### src/rtl/serial_link_pkg.sv
// Shared definitions for the bit-serial word link (sender and receiver sides).
// Holds the receiver state encoding, default link geometry and the word type.
package serial_link_pkg;

  localparam int SL_WORD_SIZE = 27;
  localparam int SL_NUM_WORDS = 4;

  typedef logic [SL_WORD_SIZE-1:0] word_t;

  typedef enum logic {
    RX_IDLE,
    RX_SHIFT
  } rx_state_t;

endpackage

### src/rtl/word_fifo.sv
// Synchronous FIFO with a registered head word; a push that would overfill is
// accepted only when a pop frees a slot on the same edge.
module word_fifo #(
  parameter int WIDTH = 27,
  parameter int DEPTH = 4
) (
  input  logic                   clock,
  input  logic                   reset,
  input  logic                   push,
  input  logic                   pop,
  input  logic [WIDTH-1:0]       din,
  output logic [WIDTH-1:0]       dout,
  output logic                   full,
  output logic                   empty,
  output logic [$clog2(DEPTH):0] count
);

  localparam int AW = $clog2(DEPTH);
  localparam logic [AW:0] FULL_CNT = (AW+1)'(DEPTH);

  logic [WIDTH-1:0] mem [DEPTH];
  logic [AW-1:0]    wr_ptr;
  logic [AW-1:0]    rd_ptr;
  logic [AW-1:0]    rd_next;
  logic             push_acc;
  logic             pop_acc;

  assign full     = (count == FULL_CNT);
  assign empty    = (count == '0);
  assign pop_acc  = pop & ~empty;
  assign push_acc = push & (~full | pop_acc);
  assign rd_next  = pop_acc ? rd_ptr + AW'(1) : rd_ptr;

  always_ff @(posedge clock) begin
    if (push_acc) mem[wr_ptr] <= din;
  end

  // Head register: when the new head is the slot being written this edge, take din directly.
  always_ff @(posedge clock) begin
    if (reset) begin
      wr_ptr <= '0;
      rd_ptr <= '0;
      count  <= '0;
      dout   <= '0;
    end else begin
      if (push_acc) wr_ptr <= wr_ptr + AW'(1);
      rd_ptr <= rd_next;
      case ({push_acc, pop_acc})
        2'b10:   count <= count + 1'b1;
        2'b01:   count <= count - 1'b1;
        default: count <= count;
      endcase
      dout <= (push_acc && (rd_next == wr_ptr)) ? din : mem[rd_next];
    end
  end

endmodule

### src/rtl/serial_word_receiver.sv
// Frame-aligned MSB-first deserialiser feeding a valid/ready output FIFO.
// Optional per-word even-parity check enabled by SERIAL_RX_PARITY_CHECK_EN.
module serial_word_receiver
  import serial_link_pkg::*;
#(
  parameter int WORD_SIZE = SL_WORD_SIZE,
  parameter int NUM_WORDS = SL_NUM_WORDS,
  parameter int DEPTH     = 4
) (
  input  logic                   clock,
  input  logic                   reset,
  input  logic                   serialIn,
  input  logic                   start,
  output logic                   busy,
  output logic                   msg_done,
  output logic [WORD_SIZE-1:0]   out_data,
  output logic                   out_valid,
  input  logic                   out_ready,
  output logic                   out_perr,
  output logic                   overflow,
  output logic [$clog2(DEPTH):0] fifo_count
);

  localparam int BCW = $clog2(WORD_SIZE);
  localparam int WCW = $clog2(NUM_WORDS + 1);
  localparam logic [BCW-1:0] BIT_LAST  = BCW'(WORD_SIZE - 1);
  localparam logic [WCW-1:0] WORD_LAST = WCW'(NUM_WORDS - 1);
`ifdef SERIAL_RX_PARITY_CHECK_EN
  localparam int FW = WORD_SIZE + 1;
`else
  localparam int FW = WORD_SIZE;
`endif

  rx_state_t            state_q;
  rx_state_t            state_d;
  logic [BCW-1:0]       bit_cnt;
  logic [WCW-1:0]       word_cnt;
  logic [WORD_SIZE-2:0] shreg;
  logic [WORD_SIZE-1:0] word_in;
  logic                 word_end;
  logic                 last_word;
  logic                 pop;
  logic                 fifo_full;
  logic                 fifo_empty;
  logic [FW-1:0]        fifo_din;
  logic [FW-1:0]        fifo_dout;

  assign word_in   = {shreg, serialIn};
  assign word_end  = (state_q == RX_SHIFT) && (bit_cnt == '0);
  assign last_word = word_end && (word_cnt == WORD_LAST);
  assign pop       = out_valid & out_ready;
  assign busy      = (state_q == RX_SHIFT);
  assign out_valid = ~fifo_empty;
  assign out_data  = fifo_dout[WORD_SIZE-1:0];

`ifdef SERIAL_RX_PARITY_CHECK_EN
  assign fifo_din = {^word_in, word_in};
  assign out_perr = fifo_dout[FW-1];
`else
  assign fifo_din = word_in;
  assign out_perr = 1'b0;
`endif

  always_comb begin
    state_d = state_q;
    case (state_q)
      RX_IDLE:  if (start) state_d = RX_SHIFT;
      RX_SHIFT: if (last_word) state_d = RX_IDLE;
      default:  state_d = RX_IDLE;
    endcase
  end

  always_ff @(posedge clock) begin
    if (reset) begin
      state_q  <= RX_IDLE;
      bit_cnt  <= BIT_LAST;
      word_cnt <= '0;
      msg_done <= 1'b0;
      overflow <= 1'b0;
    end else begin
      state_q  <= state_d;
      msg_done <= last_word;
      if (state_q == RX_SHIFT) begin
        bit_cnt <= word_end ? BIT_LAST : bit_cnt - 1'b1;
        if (word_end) word_cnt <= last_word ? '0 : word_cnt + 1'b1;
      end
      // A new message clears the sticky drop flag; a word with nowhere to go sets it.
      if (state_q == RX_IDLE && start) overflow <= 1'b0;
      else if (word_end && fifo_full && !pop) overflow <= 1'b1;
    end
  end

  always_ff @(posedge clock) begin
    if (state_q == RX_SHIFT) shreg <= word_in[WORD_SIZE-2:0];
  end

  word_fifo #(
    .WIDTH (FW),
    .DEPTH (DEPTH)
  ) u_fifo (
    .clock (clock),
    .reset (reset),
    .push  (word_end),
    .pop   (pop),
    .din   (fifo_din),
    .dout  (fifo_dout),
    .full  (fifo_full),
    .empty (fifo_empty),
    .count (fifo_count)
  );

endmodule

### config.mk
export PLATFORM = ihp-sg13g2
export DESIGN_NAME = serial_word_receiver
export DESIGN_NICKNAME = d
export VERILOG_FILES = /design/src/rtl/serial_link_pkg.sv /design/src/rtl/word_fifo.sv /design/src/rtl/serial_word_receiver.sv
export SDC_FILE = /design/constraint.sdc
export NUM_CORES = 1
export LEC_CHECK = 0
export BUFFER_PORTS_ARGS = -buffer_cell sg13g2_buf_4
export CAP_MARGIN = 5
export CORE_UTILIZATION = 50
export CTS_CLUSTER_DIAMETER = 120
export DETAILED_ROUTE_END_ITERATION = 12
export PLACE_DENSITY = 0.78
export SYNTH_ARGS = -nofsm -noshare
export SYNTH_HDL_FRONTEND = slang
export SYNTH_SLANG_ARGS = --single-unit
### constraint.sdc
create_clock -name clock -period 1.5 [get_ports clock]
set_input_delay 0.075 -clock clock [delete_from_list [all_inputs] [get_ports clock]]
set_output_delay 0.075 -clock clock [all_outputs]
set_load 0.005 [all_outputs]
---- After elaboration in Yosys (flattened, before gate mapping) ----
Memories as Yosys holds them, arrays and structs flattened. A register that Yosys moved wholly into a read port is not among the register bits.
Index checks and enable logic that the tools add are counted.
cells by class
  divide/modulo/power cells ............... 0
  reductions and logical operators ........ 11
  eq/ne operators ......................... 4
  multiply operators ...................... 0
  mux-type cells .......................... 9
  add/subtract/negate cells ............... 6
  shifts and indexed selects .............. 0
  bitwise gates (word level) .............. 7
  order comparisons ....................... 0
operators with widths
  operator             number
  $add 3x1->3 const B  2
  $pmux 3 s2           1
  $logic_and 1x1->1    5
  $logic_not 5->1      1
  $mux 5               1
  $sub 5x1->5 const B  1
  $add 2x1->2 const B  2
  $mux 1               4
  $and 1x1->1          3
  $eq 3x2->1 const B   1
  $eq 3x3->1 const B   1
  $logic_not 3->1      1
  $mux 3               1
  $not 1->1            3
  $sub 3x1->3 const B  1
  $eq 2x1->1 const B   1
  $eq 2x2->1 const B   1
  $mux 2               1
  $pmux 1 s2           1
  $reduce_and 2->1     1
  $reduce_bool 2->1    1
  $reduce_or 2->1      1
  $logic_not 1->1      1
  $or 1x1->1           1
storage, ports and cells
  flip-flop bits (word level) ............. 44
  word-level logic and storage cells ...... 47
  input port bits ......................... 5
  bits in writable memories ............... 108
  bits in read-only memories .............. 0
  output and inout port bits .............. 35
  memories kept ........................... 1
  bits in latches ......................... 0
memories
  name        depth  width  rd ports  clocked after memory_dff  wr ports  RTL line         source
  u_fifo.mem  4      27     1         1                         1         word_fifo.sv:21  logic [WIDTH-1:0] mem [DEPTH];

---- Depth between registers and ports, before layout ----
Gate-level depths: netlist of run 1.
  word-level depth ........................ 8
  depth in mapped cells ................... 10
  depth with buffers taken out ............ 7

---- Modules after synthesis ----
Synthesis of run 1 repeated with hierarchy kept, for this count alone.
unflattened totals
  cells, all modules ...................... 626
  area total of the unflattened synthesis .. 16,010.3 um^2
by module, submodules not included
  module                sequential area each (um^2)  times used  area each (um^2)  cells an instance
  word_fifo             6,956.4                      1           13,257.8          514
  serial_word_receiver  1,812.6                      1           2,752.4           112

---- Worst setup path before layout of run 1 ----
OpenSTA, ideal clock, no wires.
  path type ............................... register -> register
  start point ............................. register bit_cnt[1]
  end point ............................... memory u_fifo.mem[1][10]
  arrival ................................. 1.256 ns
  clock period less this slack ............ 1.378 ns
  stages on the path, launching flop included .. 11
  required time ........................... 1.378 ns
  buffers on the path ..................... 4
  library setup time ...................... 0.122 ns
  setup slack ............................. 0.122 ns
  cell sequence ........................... dfrbpq_1 -> or4_1 -> buf_2 -> or2_1 -> buf_4 -> nor2_2 -> nand2_2 -> nor2_1 -> buf_4 -> buf_8 -> mux2_1
between the ends
  longest elaborated chain between the ends .. 5
ends and longest elaborated chain
  element                       RTL line                    source
  start, declared               serial_word_receiver.sv:36  logic [BCW-1:0] bit_cnt;
  start signal, assigned        serial_word_receiver.sv:84  bit_cnt <= word_end ? BIT_LAST : bit_cnt - 1'b1;
  $logic_not 5->1               serial_word_receiver.sv:49  assign word_end = (state_q == RX_SHIFT) && (bit_cnt == '0);
  $logic_and 1x1->1             serial_word_receiver.sv:49
  $and 1x1->1                   word_fifo.sv:31             assign push_acc = push & (~full | pop_acc);
  $mux 1                        word_fifo.sv:35             if (push_acc) mem[wr_ptr] <= din;
  $mux 1 (not written as such)  word_fifo.sv:35
  end, declared                 word_fifo.sv:21
No other way between the ends.

---- Worst setup path after layout of run 1 ----
  start point ............................. register u_fifo.count[0]
  end point ............................... register u_fifo.dout[17], read port of u_fifo.mem
between the ends
  longest elaborated chain between the ends .. 5
ends and longest elaborated chain
  element                 RTL line                                     source
  start, declared         word_fifo.sv:15                              output logic [$clog2(DEPTH):0] count
  start signal, assigned  word_fifo.sv:49                              2'b10: count <= count + 1'b1;
  start signal, assigned  word_fifo.sv:50                              2'b01: count <= count - 1'b1;
  start signal, assigned  word_fifo.sv:51                              default: count <= count;
  $logic_not 3->1 *       word_fifo.sv:29                              assign empty = (count == '0);
  $not 1->1 *             word_fifo.sv:30, serial_word_receiver.sv:53
  $and 1x1->1             serial_word_receiver.sv:51                   assign pop = out_valid & out_ready;
  $and 1x1->1 *           word_fifo.sv:30                              assign pop_acc = pop & ~empty;
  $mux 2 *                word_fifo.sv:32                              assign rd_next = pop_acc ? rd_ptr + AW'(1) : rd_ptr;
  end, declared           word_fifo.sv:12                              output logic [WIDTH-1:0] dout,
Every way passes the cells marked *; elsewhere a longest branch is shown, timed or not.
A chain may end at the register's enable or synchronous reset.

==> results of run 1 <==
## logic make-up (layout without fill, tap and decap cells)
kind of cell / after synthesis / count (layout)
DFF: 179 / 179
xor gates and xnor gates: 9 / 9
and+or+nand+nor: 419 / 419
AOI/OAI and AO/OA: 48 / 48
buffers and inverters: 100 / 229
other: 2 / 180
muxes: 134 / 134
## critical path, cell delays in order (launching register included)
cell,delay (ns)
dfrbpq_2,0.19
nor3_2,0.07
inv_4,0.05
buf_1,0.10
a21o_1,0.16
buf_8,0.11
buf_4,0.12
nor2_1,0.05
nor4_2,0.19
nand4_1,0.16
a21oi_1,0.09
## where the power goes
group | total [W] | switching, W | internal [W]
clock network | 0.00475 | 0.00156 | 0.00319
registers | 0.00720 | 0.000385 | 0.00681
logic | 0.000281 | 0.000125 | 0.000156
total | 0.0122 | 0.00207 | 0.0102
## registers in the layout, summed over array words and instances (netlist names)
register	count
u_fifo.mem	108
u_fifo.dout	27
shreg	26
bit_cnt	5
u_fifo.count	3
word_cnt	3
u_fifo.rd_ptr	2
u_fifo.wr_ptr	2
busy	1
msg_done	1
overflow	1
## placed cells by master (no fill, tap or decap), types with 16 or more instances in the layout
cell        n
a21oi_1    16
a21oi_2    19
buf_1      64
buf_16     16
buf_2      23
buf_4      50
buf_8      56
dfrbpq_1  174
inv_1      16
mux2_1    134
nand2_1    64
nand2_2    23
nand3_1    32
nand4_1    28
nor2_1    150
nor3_1     61
nor4_1     16
tiehi     179
## worst paths after layout
path / startpoint / to / slack, ns
max: u_fifo.count[0]$_SDFFE_PP0P_ / u_fifo.dout[17]$_SDFF_PP0_ / 0.08
min: out_ready / u_fifo.rd_ptr[1]$_SDFF_PP0_ / 0.05
max reg2reg: u_fifo.count[0]$_SDFFE_PP0P_ / u_fifo.dout[17]$_SDFF_PP0_ / 0.08
min reg2reg: word_cnt[2]$_SDFFE_PP0P_ / msg_done$_SDFF_PP0_ / 0.27
## per-stage QoR
stage                     total power (W)  TNS (ns)  setup WS [ns]
after floorplan                  0.007388         0         0.1222
after global placement           0.007501  -0.04454       -0.04430
after detailed placement         0.007518  -0.05411       -0.03962
after CTS                         0.01225         0      0.0002626
after global routing              0.01256  -0.05730       -0.03210
final                             0.01223         0        0.07675
## area by class of cell
cell class,count,area [um2],area share (%)
clock buffers,49,1504,7.324
clock inverters,13,70.76,0.3446
inverters,4,27.22,0.1325
multi-input cells,610,6860,33.40
flip-flops and latches,179,8778,42.74
tie cells,180,1306,6.361
repair buffers,163,1990,9.692
## repair_timing
item	in CTS	in global routing
resized for setup	2	40
gates cloned	0	0
setup buffers	2	5
setup endpoints to repair	12	85
hold endpoints to repair	12	0
hold buffers	3	0
pin swaps	2	13
## metal layers
layer / global-route usage, % / share of wire (%)
Metal2: 21.59 / 52
Metal3: 13.87 / 44
Metal4: 0.1113 / 3.3
Metal5: 0 / 0.074
==> flow_summary.ini, run 1 <==
[cells_and_area]
diodes = 0
final_area_um2 = 20540
nets = 1192
fin_cells = 1198
utilization_pct = 63.54
drive_gt1_share_pct = 17.53
fillers = 1563
areaGrowthSynthToFinish_pct = 23.23

[routing]
wl_metal3_mm = 13.64
first_pass_iters = 5
drtAntennaViolNets = 0
wire_per_inst_um = 25.77
route.detailed.drc = 0
metal2Wirelength_mm = 16.20
vias = 7020
drtIter0Drc = 370
routed_wl_mm = 30.88
wl_metal4_mm = 1.014
vias_per_cell = 5.860

[synthesis]
synthSimpleGateAreaFrac_pct = 21.60
ys_ff_latch = 179
ys_top_cells_by_area = dfrbpq_1 (53%), mux2_1 (15%), nor2_1 (6.6%)
syn_inst = 891
ys_warn_count = 1
ys_seq_area_share_pct = 52.62
synth_xor_area_share_pct = 0.7839
synth_top_area_share_pct = 52.62
synth_mux_area_share_pct = 14.59
synth.top_cells.by_count = dfrbpq_1 (179), nor2_1 (151), mux2_1 (134)
yosysMostFrequentCell = dfrbpq_1
yosys.cell_types.count = 36
synth_ff_type = dfrbpq_1
synth.avg_cell_area_um2 = 18.70
synth_top_area_cell = dfrbpq_1
syn-cell-area_um2 = 16670
synth_comb_area_leader = simple AND/OR/NAND/NOR gates
synth_compound_area_share_pct = 3.244

[die]
tap_cells = 0
die_h_um = 217.6
die_area_um2 = 47330
core_um2 = 32320
num_rows = 47
ioPinCount = 40
start_util_pct = 51.56
die_w_um = 217.6

[global_routing]
grt_pass1_vias = 7041
grt_pass1_wl_mm = 48.00
gr-total-overflow = 0
antenna_found_initial = 0
grtUsageTotal_pct = 8.686
grt_start_max_net_pins = 17

[sta]
hold_viol_final = 0
finClkSkew_ns = 0.004582
period_needed_ns = 1.423
max_slew_margin_pct = 89.09
rsz0062_at_grt = yes
final_max_slew_viol_count = 0
holdWs_ns = 0.05074
max_freq_ghz = 0.7026
period_share_pct = 94.88
worstMarginPinSlew_ns = 0.2737
drv_fanout = 1
setup_violations = 0

[clock_tree]
ctsRootBufferMaster = buf_8
clk_path_buf_depth = 3
cts.sinks = 179
tritoncts = built
clock_latency_ns = 0.38
cts_buffers = 49
cts_max_level = 5
cts.clk_slew.worst_paths_ns = 0.03

[power_and_ir_drop]
power-per-cell-area_nw_per_um2 = 595.5
p_leak_nw = 877.1
ir_worst_vdd_mv = 11.48

[hold_path]
hold_depth = 4
hold_class = input port to register

[place]
port_buffers = 38
dpl_cell_area_um2 = 18590
place.gp.congestion = 0.4661
hpwl_mm = 21.70
dp_cells = 1126

[setup_path]
r2r.worst_path.cells = 10
arrival_ns = 1.67
crit_required_ns = 1.74
crit_type = register to register
critPathCaptureType = register
startpoint_type = register
crit_fanout = 8

[status]
violations = max-fanout violations
outcome = complete, but fails checks

[job]
cap_violations = 0
Note: power is estimated with default switching activity, not from simulation.
==> run 2: changes to the inputs <==
- PLACE_DENSITY: 0.78 -> 0.75
- clock period: 1.5 -> 1.8 ns (I/O delays scaled with it)
==> run 2 against run 1 <==
Compared with the run above: final cell count down 2.0%; via count down 3.4%; sequential share of layout area up 1.6 points; critical path type unchanged; the flow still finishes with violations (max-fanout violations); clock skew up 0.0022 ns; total power down 17%; worst hold slack better by 0.041 ns; maximum frequency down 14%; largest power group unchanged; register-to-register slack better by 0.06 ns; die area unchanged.
==> flow_summary.ini, run 2 (synthesized netlist as in run 1, its figures left out) <==
[status]
outcome = complete, but fails checks
violations = max-fanout violations

[routing]
wl_metal3_mm = 13.42
vias = 6782
vias_per_cell = 5.777
wire_per_inst_um = 25.55
routed_wl_mm = 30.00
drtIter0Drc = 402
wl_metal4_um = 922
drtAntennaViolNets = 0
route.detailed.drc = 0
metal2Wirelength_mm = 15.66
first_pass_iters = 4

[cells_and_area]
top_register = u_fifo.mem
regArea_um2 = 8769
fillers = 1652
drive_gt1_share_pct = 13.29
areaGrowthSynthToFinish_pct = 18.66
fin_cells = 1174
diodes = 0
utilization_pct = 61.19
final_cell_mix = dfrbpq_1 (179), tiehi (179), nor2_1 (151)
largest_reg_flops = 108
reg_top3 = u_fifo.mem (108), u_fifo.dout (27), shreg (26)
multiInputGateArea_um2 = 6702
nets = 1168

[die]
tap_cells = 0
start_util_pct = 51.56
num_rows = 47
die_w_um = 217.6
die_area_um2 = 47330
ioPinCount = 40
die_h_um = 217.6
core_um2 = 32320

[sta]
hold_viol_final = 0
rsz0062_at_grt = no
setup_tns_ns = 0
max_freq_ghz = 0.6030
finClkSkew_ns = 0.006826
max_slew_margin_pct = 84.29
final_max_slew_viol_count = 0
drv_fanout = 1
setup_violations = 0
worstMarginPinSlew_ns = 0.3939
period_needed_ns = 1.658
holdWs_ns = 0.09153
period_share_pct = 92.14

[place]
place.gp.congestion = 0.4656
port_buffers = 38
dp_cells = 1106
hpwl_mm = 21.79

[clock_tree]
cts.clk_slew.worst_paths_ns = 0.03
clock_latency_ns = 0.37
cts_max_level = 5
ctsRootBufferMaster = buf_8
clk_path_buf_depth = 3
cts.sinks = 179
tritoncts = built
cts_buffers = 49

[setup_path]
path_common_cell = buf_1
cp_num_buf_inv = 3
crit_type = register to register
critPathTopFamily = simple AND/OR/NAND/NOR gates
slowest_delay_ns = 0.27
startpoint_type = register
arrival_ns = 1.90
crit_fanout = 8
critical_path.slowest_cell = dfrbpq_1
crit_required_ns = 2.04
cp_cell_sequence = nor3_2 > buf_1 > nor2_1 > buf_1 > buf_1 > nor3_1 > nor2_1 > nand4_1 > a21oi_1
critPathCaptureType = register

[power_and_ir_drop]
p_comb_share_pct = 2.3
power-per-cell-area_nw_per_um2 = 512.7
pwr-share-clk_pct = 39.0
p_total_w = 0.01014
power_switching_w = 0.001674
seq_power_share_pct = 58.7
swShare_pct = 16.51
p_int_w = 0.008463
p_leak_nw = 900.0
ir_worst_vdd_mv = 4.818

[global_routing]
gr-total-overflow = 0
antenna_found_initial = 0
grt_pass1_vias = 6859
grtUsageTotal_pct = 8.501
grt_pass1_wl_mm = 47.19
grt_start_max_net_pins = 17

[job]
cap_violations = 0

[hold_path]
hold_class = input port to register
run 2: final timing paths:
kind	start	endpoint	slack [ns]	cells after the start
max reg2reg	u_fifo.count[2]$_SDFFE_PP0P_	u_fifo.dout[10]$_SDFF_PP0_	0.14	9
min	out_ready	u_fifo.count[1]$_SDFFE_PP0P_	0.09	5
min reg2reg	word_cnt[2]$_SDFFE_PP0P_	msg_done$_SDFF_PP0_	0.29	1
max	u_fifo.count[2]$_SDFFE_PP0P_	u_fifo.dout[10]$_SDFF_PP0_	0.14	9
run 2: area by class of cell:
class / instances / share of cell area [%]
clock buffer: 49 / 7.606
clock inverter: 13 / 0.3578
inverter: 4 / 0.1376
multi-input combinational: 610 / 33.89
sequential: 179 / 44.34
tie: 180 / 6.606
timing repair buffer: 139 / 7.056
run 2: worst min-delay path: stages:
cell and delay, ns:
buf_4 0.07, nand2_1 0.09, o21ai_1 0.07, nor2_1 0.06, nor3_1 0.04
run 2: power by group through the flow:
stage / logic [W] / clock network, W / registers [W]
5_1_grt: 0.000265 / 0.00415 / 0.00599
3_5_place_dp: 0.000222 / 0 / 0.00600
4_1_cts: 0.000230 / 0.00398 / 0.00596
6_report: 0.000236 / 0.00395 / 0.00595
2_1_floorplan: 0.000416 / 0 / 0.00574
3_3_place_gp: 0.000218 / 0 / 0.00600
run 2: metrics by stage:
stage / instance area [um2] / worst slack, ns
floorplan: 17960 / 0.4222
global placement: 18120 / 0.1533
detailed placement: 18120 / 0.08504
CTS: 19740 / 0.05748
global route: 19780 / 0.005669
finish: 19780 / 0.1415
run 2: metal layers:
| metal | part of all wire, % | up-vias | GRT usage [%] |
|---|---|---|---|
| Metal1 | - | 3563 | - |
| Metal2 | 52 | 3051 | 21.43 |
| Metal3 | 45 | 168 | 13.40 |
| Metal4 | 3.1 | 0 | 0.03711 |
| Metal5 | 0 | - | 0 |
run 2: timing repair:
item                                    4_1_cts  5_1_grt
resized for setup                             0        5
endpoints found under the hold margin        12        0
setup buffers                                 0        3
hold buffers                                  3        0
endpoints found under the setup margin        0        8
==> run 3: changes to the inputs <==
- BUFFER_PORTS_ARGS: -buffer_cell sg13g2_buf_4 -> default
- CTS_BUF_LIST: default -> sg13g2_buf_4 sg13g2_buf_8
- DONT_BUFFER_PORTS: default -> 1
- PLACE_DENSITY: 0.75 -> 0.74
==> run 3 against run 2 <==
Compared with the run above: the flow still finishes with violations (max-fanout violations); count of clock-buffer cells in the layout stayed put; total power is 7.6% lower; clock power is 19% lower; worst hold slack worse by 0.051 ns; critical path depth stayed put; via count is 1.1% lower; register-to-register slack worse by 0.03 ns; clock skew is 0.0016 ns higher; flip-flop and latch count stayed put; critical path type unchanged; critical endpoint is now u_fifo.dout[15]$_SDFF_PP0_; largest power group unchanged.
==> flow_summary.ini, run 3 (synthesized netlist as in run 1, its figures left out) <==
[status]
outcome = complete, but fails checks
violations = max-fanout violations

[hold_path]
hold_class = input port to register
worstHoldStart = out_ready
hold_end = u_fifo.rd_ptr[1]$_SDFF_PP0_
hold_depth = 3

[cells_and_area]
final_cell_mix = dfrbpq_1 (179), tiehi (179), nor2_1 (151)
areaGrowthSynthToFinish_pct = 13.42
reg_top3 = u_fifo.mem (108), u_fifo.dout (27), shreg (26)
diodes = 0
final_area_um2 = 18900
top_register = u_fifo.mem
drive_gt1_share_pct = 10.45
largest_reg_flops = 108
nets = 1133

[power_and_ir_drop]
power-per-cell-area_nw_per_um2 = 495.8
ir_worst_vdd_mv = 5.855
p_leak_nw = 940.3

[routing]
vias = 6710
wire_per_inst_um = 25.70
wl_metal4_mm = 1.044
metal2Wirelength_mm = 15.00
drtAntennaViolNets = 0
route.detailed.drc = 0
routed_wl_mm = 29.27
vias_per_cell = 5.891
drtIter0Drc = 376
wl_metal3_mm = 13.19
first_pass_iters = 5

[setup_path]
critPathCaptureType = register
crit_required_ns = 1.97
reg2reg_slack_ns = 0.11
r2r-start = u_fifo.count[1]$_SDFFE_PP0P_
startpoint_type = register
arrival_ns = 1.86
r2r.worst_path.cells = 9
crit_fanout = 8
crit_type = register to register
r2r_end = u_fifo.dout[15]$_SDFF_PP0_

[place]
port_buffers = 0
place.gp.congestion = 0.4709
hpwl_mm = 20.51
dpl_cell_area_um2 = 17530

[clock_tree]
ctsRootBufferMaster = buf_8
clk_path_buf_depth = 3
cts.clk_slew.worst_paths_ns = 0.03
cts_max_level = 5
tritoncts = built
cts.sinks = 179
cts_buffers = 49
clock_latency_ns = 0.31

[die]
tap_cells = 0
ioPinCount = 40
num_rows = 47
die_h_um = 217.6
die_area_um2 = 47330
start_util_pct = 51.56
core_um2 = 32320
die_w_um = 217.6

[sta]
max_slew_margin_pct = 81.06
period_needed_ns = 1.691
hold_viol_final = 0
drv_fanout = 1
finClkSkew_ns = 0.008380
period_share_pct = 93.94
setup_violations = 0
worstMarginPinSlew_ns = 0.4748
max_freq_ghz = 0.5914
final_max_slew_viol_count = 0
setup_tns_ns = 0

[global_routing]
gr-total-overflow = 0
grt_pass1_wl_mm = 45.69
grtUsageTotal_pct = 8.304
grt_start_max_net_pins = 46
antenna_found_initial = 0
grt_pass1_vias = 6768

[job]
cap_violations = 0
run 3: timing repair:
item | in CTS | in global routing
hold buffers | 3 | 0
resized for setup | 0 | 3
hold endpoints to repair | 50 | 0
setup buffers | 0 | 5
endpoints found under the setup margin | 0 | 19
run 3: worst max path at each step:
stage | cells past startpoint | slack (ns) | startpoint | endpoint
2_1_floorplan | 10 | 0.42 | bit_cnt[1]$_SDFFE_PP1P_ | u_fifo.mem[1][10]$_DFFE_PP_
3_3_place_gp | 9 | 0.13 | u_fifo.count[0]$_SDFFE_PP0P_ | u_fifo.dout[15]$_SDFF_PP0_
3_5_place_dp | 9 | 0.14 | u_fifo.count[0]$_SDFFE_PP0P_ | u_fifo.dout[19]$_SDFF_PP0_
4_1_cts | 9 | 0.09 | u_fifo.count[1]$_SDFFE_PP0P_ | u_fifo.dout[15]$_SDFF_PP0_
5_1_grt | 9 | -0.03 | u_fifo.count[1]$_SDFFE_PP0P_ | u_fifo.dout[13]$_SDFF_PP0_
6_report | 9 | 0.11 | u_fifo.count[1]$_SDFFE_PP0P_ | u_fifo.dout[15]$_SDFF_PP0_
run 3: per-stage QoR:
stage,std cells,util [%],setup WS [ns],hold slack (ns),power [W]
CTS,1127,58.19,0.09106,0.01714,0.009399
finish,1139,58.49,0.1091,0.04059,0.009371
detailed placement,1062,54.24,0.1401,0.1699,0.006202
floorplan,1069,-,0.4222,0.2008,0.006156
global route,1139,58.49,-0.02980,0.03720,0.009646
global placement,1062,54.24,0.1295,0.1683,0.006200
run 3: critical path: stages, from the launching register on:
cell	delay [ns]
dfrbpq_1	0.19
nor3_2	0.24
inv_4	0.13
nand2b_2	0.06
nand3_1	0.10
a221oi_1	0.24
buf_2	0.22
buf_1	0.18
nand2_1	0.08
a21oi_1	0.12
run 3: cell type report:
cell class | instances | area [um2]
clock buffers | 49 | 1156
clock inverters | 13 | 70.76
fillers | 1660 | 13420
inverters | 4 | 27.22
multi-input cells | 610 | 6706
flip-flops and latches | 179 | 8769
tie cells | 180 | 1306
repair buffers | 104 | 867.3
run 3: metal layers:
| metal | global-route usage [%] | share of wire [%] | vias up |
|---|---|---|---|
| Metal5 | 0 | 0.16 | - |
| Metal4 | 0.2319 | 3.6 | 6 |
| Metal3 | 13.56 | 45 | 180 |
| Metal2 | 20.13 | 51 | 3039 |
| Metal1 | - | - | 3485 |
run 3: report_power, final:
part	switching (W)	internal [W]
sequential	0.000275	0.00568
combinational	0.000105	0.000123
clock	0.00118	0.00201
total	0.00156	0.00781
